**config.mk**
```make
export PLATFORM = ihp-sg13g2
export DESIGN_NAME = mult_mantissa_fp
export DESIGN_NICKNAME = d
export VERILOG_FILES = /design/src/rtl/fp_pkg.sv /design/src/rtl/unpack_fp.sv /design/src/rtl/mult_mantissa_fp.sv
export SDC_FILE = /design/constraint.sdc
export NUM_CORES = 1
export LEC_CHECK = 0
export ABC_CLOCK_PERIOD_IN_PS = 10000
export BUFFER_PORTS_ARGS = -buffer_cell sg13g2_buf_2
export CELL_PAD_IN_SITES_DETAIL_PLACEMENT = 0
export CELL_PAD_IN_SITES_GLOBAL_PLACEMENT = 1
export CORE_ASPECT_RATIO = 1.2
export CORE_UTILIZATION = 38
export DETAILED_ROUTE_END_ITERATION = 10
export GPL_TIMING_DRIVEN = 0
export PLACE_DENSITY = 0.76
export SYNTH_ARGS = -nofsm -noshare
export SYNTH_HDL_FRONTEND = slang
export SYNTH_SLANG_ARGS = --single-unit
```
**constraint.sdc**
```tcl
create_clock -name i_clk -period 10 [get_ports i_clk]
set_clock_uncertainty 0.05 [all_clocks]
set_input_delay 1.5 -clock i_clk [delete_from_list [all_inputs] [get_ports i_clk]]
set_output_delay 1.5 -clock i_clk [all_outputs]
set_load 0.02 [all_outputs]
```
**src/rtl/fp_pkg.sv**
```systemverilog
// Shared floating-point definitions used by the multiply path
// (multiplier, controller and normalizer).
package fp_pkg;

    typedef enum logic [1:0] {
        IDLE = 2'd0,
        BUSY = 2'd1,
        DONE = 2'd2
    } state_t;

    // Exponent field width grows by three bits per doubling of the word size.
    function automatic int exp_width(input int size);
        return 5 + ($clog2(size) - 4) * 3;
    endfunction

    // Standard IEEE-style exponent bias for a given exponent width.
    function automatic int exp_bias(input int expw);
        return (2 ** (expw - 1)) - 1;
    endfunction

endpackage

```
**src/rtl/unpack_fp.sv**
```systemverilog
// Splits a packed {sign, exponent, fraction} operand into its sign, the
// effective exponent (subnormals read as 1) and the significand with the
// hidden bit restored.
module unpack_fp #(
    parameter int SIZE     = 64,
    parameter int EXPONENT = 11,
    parameter int FRACTION = 52
) (
    input  logic [SIZE-1:0]     i_op,
    output logic                o_sign,
    output logic [EXPONENT-1:0] o_exp,
    output logic [FRACTION:0]   o_sig
);

    logic [EXPONENT-1:0] expField;
    logic [FRACTION-1:0] fracField;
    logic                hidden;

    assign o_sign    = i_op[SIZE-1];
    assign expField  = i_op[SIZE-2 -: EXPONENT];
    assign fracField = i_op[FRACTION-1:0];
    assign hidden    = |expField;
    assign o_exp     = hidden ? expField : EXPONENT'(1);
    assign o_sig     = {hidden, fracField};

endmodule

```
**src/rtl/mult_mantissa_fp.sv**
```systemverilog
// Iterative shift-add significand multiplier. A load captures both
// significands, the result sign and the biased exponent sum. Each enabled
// cycle then retires one multiplier bit, so the full double-width product is
// ready FRACTION+1 enabled cycles after the load.
module mult_mantissa_fp
    import fp_pkg::*;
#(
    parameter int SIZE     = 64,
    parameter int EXPONENT = exp_width(SIZE),
    parameter int FRACTION = SIZE - EXPONENT - 1,
    parameter int BIAS     = exp_bias(EXPONENT)
) (
    input  logic                          i_clk,
    input  logic                          i_rst,
    input  logic                          i_en,
    input  logic                          i_clr_n,
    input  logic [SIZE-1:0]               i_a,
    input  logic [SIZE-1:0]               i_b,
    output logic                          o_sign,
    output logic signed [EXPONENT+1:0]    o_exp,
    output logic [2*(FRACTION+1)-1:0]     o_mant,
    output logic                          o_done
);

    localparam int SIG_W  = FRACTION + 1;
    localparam int PROD_W = 2 * SIG_W;
    localparam int EXP_W  = EXPONENT + 2;
    localparam int CNT_W  = $clog2(FRACTION + 2);
    localparam logic [CNT_W-1:0] LAST_ITER = CNT_W'(FRACTION);

    logic                signA, signB;
    logic [EXPONENT-1:0] effExpA, effExpB;
    logic [SIG_W-1:0]    sigA, sigB;

    state_t              state_q, state_d;
    logic [SIG_W-1:0]    mcand_q, mcand_d;
    logic [SIG_W-1:0]    mplier_q, mplier_d;
    logic [PROD_W-1:0]   acc_q, acc_d;
    logic [CNT_W-1:0]    cnt_q, cnt_d;
    logic                sign_q, sign_d;
    logic [EXP_W-1:0]    exp_q, exp_d;
    logic                done_q, done_d;

    logic [EXP_W-1:0]    loadExp;
    logic [PROD_W-1:0]   partial;

    unpack_fp #(.SIZE(SIZE), .EXPONENT(EXPONENT), .FRACTION(FRACTION)) u_unpack_a (
        .i_op   (i_a),
        .o_sign (signA),
        .o_exp  (effExpA),
        .o_sig  (sigA)
    );

    unpack_fp #(.SIZE(SIZE), .EXPONENT(EXPONENT), .FRACTION(FRACTION)) u_unpack_b (
        .i_op   (i_b),
        .o_sign (signB),
        .o_exp  (effExpB),
        .o_sig  (sigB)
    );

    // Exponent sum wraps in EXP_W bits; range handling belongs downstream.
    assign loadExp = {2'b00, effExpA} + {2'b00, effExpB} - EXP_W'(BIAS);
    assign partial = {{SIG_W{1'b0}}, mcand_q} << cnt_q;

    // Next-state logic: a load always wins, otherwise BUSY retires one bit per enabled cycle.
    always_comb begin
        state_d  = state_q;
        mcand_d  = mcand_q;
        mplier_d = mplier_q;
        acc_d    = acc_q;
        cnt_d    = cnt_q;
        sign_d   = sign_q;
        exp_d    = exp_q;
        done_d   = done_q;
        if (!i_clr_n) begin
            mcand_d  = sigA;
            mplier_d = sigB;
            acc_d    = '0;
            cnt_d    = '0;
            sign_d   = signA ^ signB;
            exp_d    = loadExp;
            done_d   = 1'b0;
            state_d  = BUSY;
        end else begin
            case (state_q)
                BUSY: begin
                    if (i_en) begin
                        if (mplier_q[0]) begin
                            acc_d = acc_q + partial;
                        end
                        mplier_d = mplier_q >> 1;
                        cnt_d    = cnt_q + CNT_W'(1);
                        if (cnt_q == LAST_ITER) begin
                            state_d = DONE;
                            done_d  = 1'b1;
                        end
                    end
                end
                default: begin
                end
            endcase
        end
    end

    // State and datapath registers; reset abandons any partial product.
    always_ff @(posedge i_clk or posedge i_rst) begin
        if (i_rst) begin
            state_q  <= IDLE;
            mcand_q  <= '0;
            mplier_q <= '0;
            acc_q    <= '0;
            cnt_q    <= '0;
            sign_q   <= 1'b0;
            exp_q    <= '0;
            done_q   <= 1'b0;
        end else begin
            state_q  <= state_d;
            mcand_q  <= mcand_d;
            mplier_q <= mplier_d;
            acc_q    <= acc_d;
            cnt_q    <= cnt_d;
            sign_q   <= sign_d;
            exp_q    <= exp_d;
            done_q   <= done_d;
        end
    end

    assign o_sign = sign_q;
    assign o_exp  = exp_q;
    assign o_mant = acc_q;
    assign o_done = done_q;

endmodule

```
* After elaboration in Yosys (flattened, before gate mapping)
Index checks and enable logic that the tools add are counted.
** Storage, ports and cells
- Bits in registers :: 235
- Bits of input ports :: 132
- Output and inout port bits :: 121
- Word-level logic and storage cells :: 45
** Operators by class
- Add/subtract/negate cells :: 4
- Equal/unequal tests :: 6
- Shift-type cells :: 1
- Muxes and demuxes :: 20
- Bitwise gates (word level) :: 1
- Reduce and logical (&&, ||, !) cells :: 5
** Operator list (count)
- two-way mux 106 bit :: 4
- two-way mux 53 bit :: 3
- adder 106 bit :: 1
- << shifter 53 x 6 -> 106 bit :: 1
- two-way mux 11 bit :: 2
- OR reduction 11 bit :: 2
- two-way mux 6 bit :: 3
- subtractor 12 x 10 -> 13 bit, second input constant :: 1
- adder 11 x 11 -> 12 bit :: 1
- two-way mux 2 bit :: 4
- adder 6 x 1 -> 6 bit, second input constant :: 1
- == test 6 bit, second input constant :: 1
- inequality test 2 x 1 -> 1 bit, second input constant :: 3
- AND reduction 3 bit :: 2
- two-way mux 1 bit :: 4
- == test 2 x 1 -> 1 bit, second input constant :: 1
- inequality test 2 bit, second input constant :: 1
- AND reduction 2 bit :: 1
- XOR 1 bit :: 1

* Logic depth before layout (Yosys ltp)
Gate-level depths: netlist of the first run.
- Depth after elaboration :: 6
- Gate-level depth with buffers :: 35
- Gate-level depth less buffers :: 24

* Modules after synthesis
A second synthesis of the first run with hierarchy kept.
** Second synthesis, totals
- Cell total of the unflattened synthesis :: 3438
- Area, all modules :: 45766.7 µm²
** Modules (own cells, without submodules)
- mult_mantissa_fp :: instances 1, cells each 3300, area each 44685.3 µm², seq. area each 11463.4 µm²
- unpack_fp :: instances 2, cells each 69, area each 540.7 µm², seq. area each 0.0 µm²

* Worst setup path after synthesis of the first run
OpenSTA, ideal clock, no wires.
- Path type :: in2reg
- Start :: in i_b[54]
- End :: reg exp_q[11], in the netlist o_exp[11]
- Setup time :: 0.128 ns
- Arrival time :: 4.148 ns
- Data required time :: 9.822 ns
- Setup slack :: 5.674 ns
- Cell stages on the path :: 26
- Buffers on the path :: 2
- Path through :: buf_1 > nor4_1 > nand3_1 > nand2b_1 > nor2_1 > nand2b_1 > a21o_1 > buf_1 > a21o_1 > o21ai_1 > a21o_1 > o21ai_1 > a21o_1 > o21ai_1 > a21o_1 > o21ai_1 > a21o_1 > o21ai_1 > a21o_1 > o21ai_1 > a21o_1 > o21ai_1 > a21o_1 > o21ai_1 > mux2_1 > o21ai_1
** Between the ends
- Cells in the longest elaborated chain, start to end :: 4
** RTL lines
- from (decl) :: line mult_mantissa_fp.sv:18 : input logic [SIZE-1:0] i_b,
- OR reduction 11 bit :: line unpack_fp.sv:22 : assign hidden = |expField;
- two-way mux 11 bit * :: line unpack_fp.sv:23 : assign o_exp = hidden ? expField : EXPONENT'(1);
- adder 11 x 11 -> 12 bit * :: line mult_mantissa_fp.sv:62 : assign loadExp = {2'b00, effExpA} + {2'b00, effExpB} - EXP_W'(BIAS);
- subtractor 12 x 10 -> 13 bit * :: line mult_mantissa_fp.sv:62
- to (signal assigned) :: line mult_mantissa_fp.sv:123 : exp_q <= exp_d;
- to (decl) :: line mult_mantissa_fp.sv:41 : logic [EXP_W-1:0] exp_q, exp_d;
Every way passes the cells marked *; elsewhere a longest branch is shown, timed or not.
A chain may end at the register's enable or synchronous reset.

* Worst setup path after layout of the first run
- Start :: reg cnt_q[0]
- End :: reg acc_q[98], in the netlist o_mant[98]
** Between the ends
- Cells in the longest elaborated chain, start to end :: 6
** RTL lines
- from (decl) :: line mult_mantissa_fp.sv:39 : logic [CNT_W-1:0] cnt_q, cnt_d;
- from (signal assigned) :: line mult_mantissa_fp.sv:121 : cnt_q <= cnt_d;
- << shifter 53 x 6 -> 106 bit :: line mult_mantissa_fp.sv:63 : assign partial = {{SIG_W{1'b0}}, mcand_q} << cnt_q;
- adder 106 bit :: line mult_mantissa_fp.sv:89 : acc_d = acc_q + partial;
- two-way mux 106 bit :: line mult_mantissa_fp.sv:88 : if (mplier_q[0]) begin
- two-way mux 106 bit :: line mult_mantissa_fp.sv:87 : if (i_en) begin
- two-way mux 106 bit :: line mult_mantissa_fp.sv:85 : case (state_q)
- two-way mux 106 bit :: line mult_mantissa_fp.sv:75 : if (!i_clr_n) begin
- to (signal assigned) :: line mult_mantissa_fp.sv:111 : acc_q <= '0;
- to (signal assigned) :: line mult_mantissa_fp.sv:120 : acc_q <= acc_d;
- to (decl) :: line mult_mantissa_fp.sv:38 : logic [PROD_W-1:0] acc_q, acc_d;
Every way passes these cells. The select of a mux whose other input is x is not followed.

==> impl_metrics.ini, run 1 <==
[global_route]
grt_pass1_vias = 24500
grt_pass1_wl_mm = 187
grt_max_degree = 9
grt.total_usage_pct = 11.8
antenna_found_initial = 1
grt_overflow = 0

[clock_network]
insertion_delay_ps = 280
cts_tree = built
cts_hold_buf = 0
postCtsSetupBuffers = 0
clkTransAtPathRegs_ps = 30
cts_buffer_depth = 3
cts_buffers = 39
cts.repair.resized = 0
cts-root-buf = buf_16
clkSinkCount = 234
h-tree-depth = 3

[critical_path]
crit_required_ps = 10110
path_class = reg2reg
cp-end-kind = flip-flop
crit_path_start = cnt_q[0]
rr_startpoint = cnt_q[0]
critPathMaxFanout = 8
crit_path_top_delay_cell = mux4_1
crit_path_start_kind = flip-flop
max_stage_delay_ps = 400
worstRegToRegCells = 37
path_common_cell = buf_1
r2r_slack_ps = 3320
crit_arrival_ps = 6790
reg2reg_to = o_mant[98]

[logic_synthesis]
syn-cell-area_um2 = 43700
synth_fp_nets = 3371
ys_ff_latch = 234
ys_seq_area_share_pct = 26.3
avgSynthCellArea_um2 = 13.5
yosysUniqueCellTypes = 40
yosysTopAreaCell = dfrbpq_1
ys_warn_count = 1
synthTopCellsByArea = dfrbpq_1 (26%), mux2_1 (7.5%), xnor2_1 (7.4%)
syn_inst = 3239
synth.top_cell.area_share_pct = 26.3

[min_path]
min_path_cells = 2
hp-class = reg2reg
hold_end = o_exp[6]
min_from = o_exp[6]

[sta]
finalSetupTns_ps = 0
fin_crit_sh_pct = 66.8
fin_crit_ps = 6680
hold_viol_final = 0
setup_viol = 0
slew_violations = 0
drv_fanout = 0
rsz0062_at_grt = no
fmax_ghz = 0.150
tightest_slew_ps = 533
maxSlewHeadroom_pct = 78.8

[drt]
drcViolationCount = 0
drt-total-wl_mm = 130
viasPerCell = 6.58
routed-via-count = 24500
ant_nets = 0
avgRoutedWirePerCell_um = 34.9
wl_metal3_mm = 59.5
dr.pass1.iters = 5
wl_metal4_mm = 10.8
wl_metal2_mm = 59.2
drt_iter0_drc = 2024

[power_and_ir_drop]
finalPower_w = 0.00325
pwr_density_cell_nw_per_um2 = 66.0
peakVddDrop_uv = 2010
p_leak_nw = 4240

[final_layout]
drive_above_1_share_pct = 11.6
fillCellCount = 7237
final_cell_mix = buf_1 (507), buf_2 (315), a21oi_1 (268), nand2_1 (268), and2_1 (263)
mostFrequentLayoutCell = buf_1
n_antenna_cell = 0
multiInputGateArea_um2 = 27800
area_growth_pct = 12.7
fin_nets = 3852
seqCellArea_um2 = 11500

[floorplanning]
rows = 97
die_x_um = 344
ios = 253
n_tap_cell = 0
die_height_um = 406
dieArea_um2 = 140000
coreArea_um2 = 113000
start_util_pct = 38.5

[status]
outcome = finished clean

[placement]
gp_congestion = 0.580
place_hpwl_mm = 109
port_buffers = 249

[run]
maxCapViolCount = 0
[logic make-up after synthesis]
logic type	count (synthesis)	share of synthesized area, %
and+or+nand+nor	1243	24.9
DFF	234	26.3
AOI/OAI and AO/OA	702	16.4
xor gates and xnor gates	275	9.14
buffers and inverters	538	10.0
muxes	247	13.3
[worst max path at each step]
stage,depth (start not counted),end
2_1_floorplan,1,cnt_q[0]
3_3_place_gp,2,o_mant[45]
3_5_place_dp,37,o_mant[98]
4_1_cts,37,o_mant[98]
5_1_grt,38,o_mant[98]
6_report,37,o_mant[98]
[state kept, by name, indices dropped and copies added (netlist names)]
name	flops
o_sign	1
cnt_q	6
mcand_q	53
state_q	2
mplier_q	53
o_exp	13
o_mant	106
[layout make-up]
| cell class | count | share of cell area (%) |
|---|---|---|
| Inverter | 111 | 1.24 |
| Clock buffer | 42 | 3.87 |
| Sequential cell | 234 | 23.3 |
| Timing Repair Buffer | 440 | 7.41 |
| Buffer | 427 | 7.66 |
| Multi-Input combinational cell | 2467 | 56.5 |
[layer usage]
layer	vias up	share of wire [%]	track usage (%)
Metal1	12200	-	-
Metal2	11300	46	26.6
Metal3	966	46	19.7
Metal4	34	8.3	1.42
Metal5	-	0.14	0.00984
[critical path, delay by kind of cell, from the launching register on]
kind | cells | cell delay, ps
buffers and inverters | 16 | 2860
AO/OA/AOI/OAI | 7 | 1280
multiplexers | 2 | 700
flip-flops | 1 | 170
XOR/XNOR | 3 | 420
AND/OR/NAND/NOR | 9 | 1070
[stage by stage]
stage	area (um2)	util [%]	hold WS (ps)	setup slack (ps)	cells
global placement	45900	40.5	229	2340	3488
detailed placement	47300	41.7	230	3380	3679
CTS	49200	43.4	238	3360	3721
global route	49200	43.4	253	2890	3721
finish	49200	43.4	235	3320	3721
floorplan	43700	-	225	4280	3239
[report_power, final]
part,switching [W],internal [W]
clock network,0.000314,0.000611
registers,0.0000309,0.00136
logic,0.000539,0.000389
total,0.000884,0.00236
[cells in the mapped netlist (all sizes together)]
cell	instances
buf	427
inv	111
and3	21
and4	14
dfrbpq	234
nand3b	26
and2	263
a21oi	273
o21ai	215
nor3	73
mux4	66
a21o	85
nand2	273
a221oi	56
or2	40
nand4	35
nand3	84
nand2b	58
mux2	181
or3	12
xnor2	222
or4	14
nor2b	47
nor4	23
a22oi	73
nor2	260
xor2	53
(Power assumes the default switching activity.)
==> run 2, diff against run 1 <==
ABC_CLOCK_PERIOD_IN_PS = 5700   (was 10000)
PLACE_DENSITY = 0.78   (was 0.76)
clock period = 5.7 ns   (was 10 ns; I/O delays follow)
==> run 2 against run 1 <==
Net effect:
- clock power rose by 77%
- global-route usage rose by 0.065 points
- register-to-register slack got worse by 3100 ps
- sequential power rose by 76%
- count of clock-buffer cells in the layout did not move
- design area rose by 0.82%
- cell count rose by 0.81%
- sequential share of layout area fell by 0.19 points
- via count rose by 1.9%
- critical endpoint unchanged
- highest routed layer unchanged
==> impl_metrics.ini, run 2 (synthesis gave the netlist of run 1 again) <==
[floorplanning]
coreArea_um2 = 113000
n_tap_cell = 0
die_x_um = 344
die_height_um = 406
ios = 253
rows = 97
dieArea_um2 = 140000
start_util_pct = 38.5

[critical_path]
critPathMaxFanout = 8
crit_path_top_delay_cell = mux4_1
max_stage_delay_ps = 260
r2r_slack_ps = 230
crit_path_start_kind = flip-flop
rr_startpoint = cnt_q[3]
cp-end-kind = flip-flop
worstRegToRegCells = 37
path_class = reg2reg
path_common_cell = buf_2
crit_required_ps = 5810
crit_arrival_ps = 5580
reg2reg_to = o_mant[98]

[power_and_ir_drop]
p_comb_share_pct = 29.0
p_leak_nw = 4210
p_sw_w = 0.00158
pwr_density_cell_nw_per_um2 = 116
p_seq_share_pct = 42.5
pwr-share-clk_pct = 28.5
peakVddDrop_uv = 2640
finalPower_w = 0.00574
switching_share_pct = 27.5
intPower_w = 0.00416

[clock_network]
cts_hold_buf = 0
cts-root-buf = buf_16
h-tree-depth = 3
cts_buffers = 39
cts_buffer_depth = 3
insertion_delay_ps = 280
clkSinkCount = 234
clkTransAtPathRegs_ps = 30
cts_tree = built

[global_route]
antenna_found_initial = 1
grt_pass1_wl_mm = 188
grt_overflow = 0
grt_max_degree = 9
grt.total_usage_pct = 11.8
grt_pass1_vias = 24900

[min_path]
hp-class = reg2reg
min_path_cells = 2
min_from = o_exp[6]
hold_end = o_exp[6]

[drt]
viasPerCell = 6.65
routed-via-count = 24900
drt_iter0_drc = 1951
ant_nets = 0
drcViolationCount = 0
avgRoutedWirePerCell_um = 34.9
dr.pass1.iters = 5
drt-total-wl_mm = 131

[sta]
drv_fanout = 0
maxSlewHeadroom_pct = 81.3
fin_crit_ps = 5470
setup_viol = 0
fin_crit_sh_pct = 96.0
slew_violations = 0
tightest_slew_ps = 468
hold_viol_final = 0
fmax_ghz = 0.183
finalSetupTns_ps = 0

[run]
maxCapViolCount = 0

[final_layout]
final_cell_mix = buf_1 (494), buf_2 (351), nand2_1 (267)
drive_above_1_share_pct = 12.9
mostFrequentLayoutCell = buf_1
fin_util_pct = 43.8
fin_nets = 3882
fillCellCount = 7232
area_growth_pct = 13.6
n_antenna_cell = 0
largest_reg_flops = 106

[placement]
port_buffers = 249
gp_congestion = 0.576
place_hpwl_mm = 109

[status]
outcome = finished clean
## run 2: critical path: cells and delay by family, from the launching register on
family                    cells  cell delay (ps)
AOI/OAI and AO/OA             6              970
muxes                         5              960
xor gates and xnor gates      3              350
and+or+nand+nor              10             1130
buffers and inverters        13             1710
DFF                           1              190
## run 2: power groups by stage
stage | Sequential [W] | Clock [W] | Combinational (W)
floorplan | 0.00251 | 0 | 0.00108
global placement | 0.00250 | 0 | 0.00156
detailed placement | 0.00246 | 0 | 0.00161
CTS | 0.00244 | 0.00165 | 0.00162
global route | 0.00245 | 0.00171 | 0.00179
finish | 0.00244 | 0.00164 | 0.00167
## run 2: cell type report
cell class	instances	area [um2]	share of cell area, %
multi-input cells	2467	27900	56.2
flip-flops and latches	234	11500	23.1
repair buffers	470	3970	8.01
plain buffers	427	3780	7.61
clock buffers	42	1910	3.84
inverters	111	608	1.23
## run 2: repair_timing
action                     in CTS  in global routing
gates resized for setup        21                 34
setup buffers                   4                 24
pin swaps                       3                 11
setup endpoints to repair      42                 12
## run 2: worst max path at each step
stage                         from          end  slack (ps)  depth (start not counted)
final                     cnt_q[3]   o_mant[98]         230                         37
after global routing      cnt_q[3]   o_mant[98]         -30                         37
after CTS                 cnt_q[1]  o_mant[104]          30                         36
after detailed placement  cnt_q[0]   o_mant[98]        -950                         37
after global placement       i_rst   o_mant[41]       -1290                          2
after floorplan              i_rst     cnt_q[0]         630                          1
## run 2: per-layer routing
| layer | routed length [um] | global-route usage [%] |
|---|---|---|
| Metal5 | 387 | 0 |
| Metal4 | 10600 | 1.64 |
| Metal3 | 60100 | 20.0 |
| Metal2 | 59600 | 26.3 |
## run 2: through the flow
step           worst slack [ps]  cells  cell area [um2]  hold slack [ps]
2_1_floorplan               629   3239            43700              225
3_3_place_gp              -1290   3488            45900              227
3_5_place_dp               -954   3681            47300              230
4_1_cts                    29.3   3727            49300              239
5_1_grt                   -27.5   3751            49600              245
6_report                    229   3751            49600              234
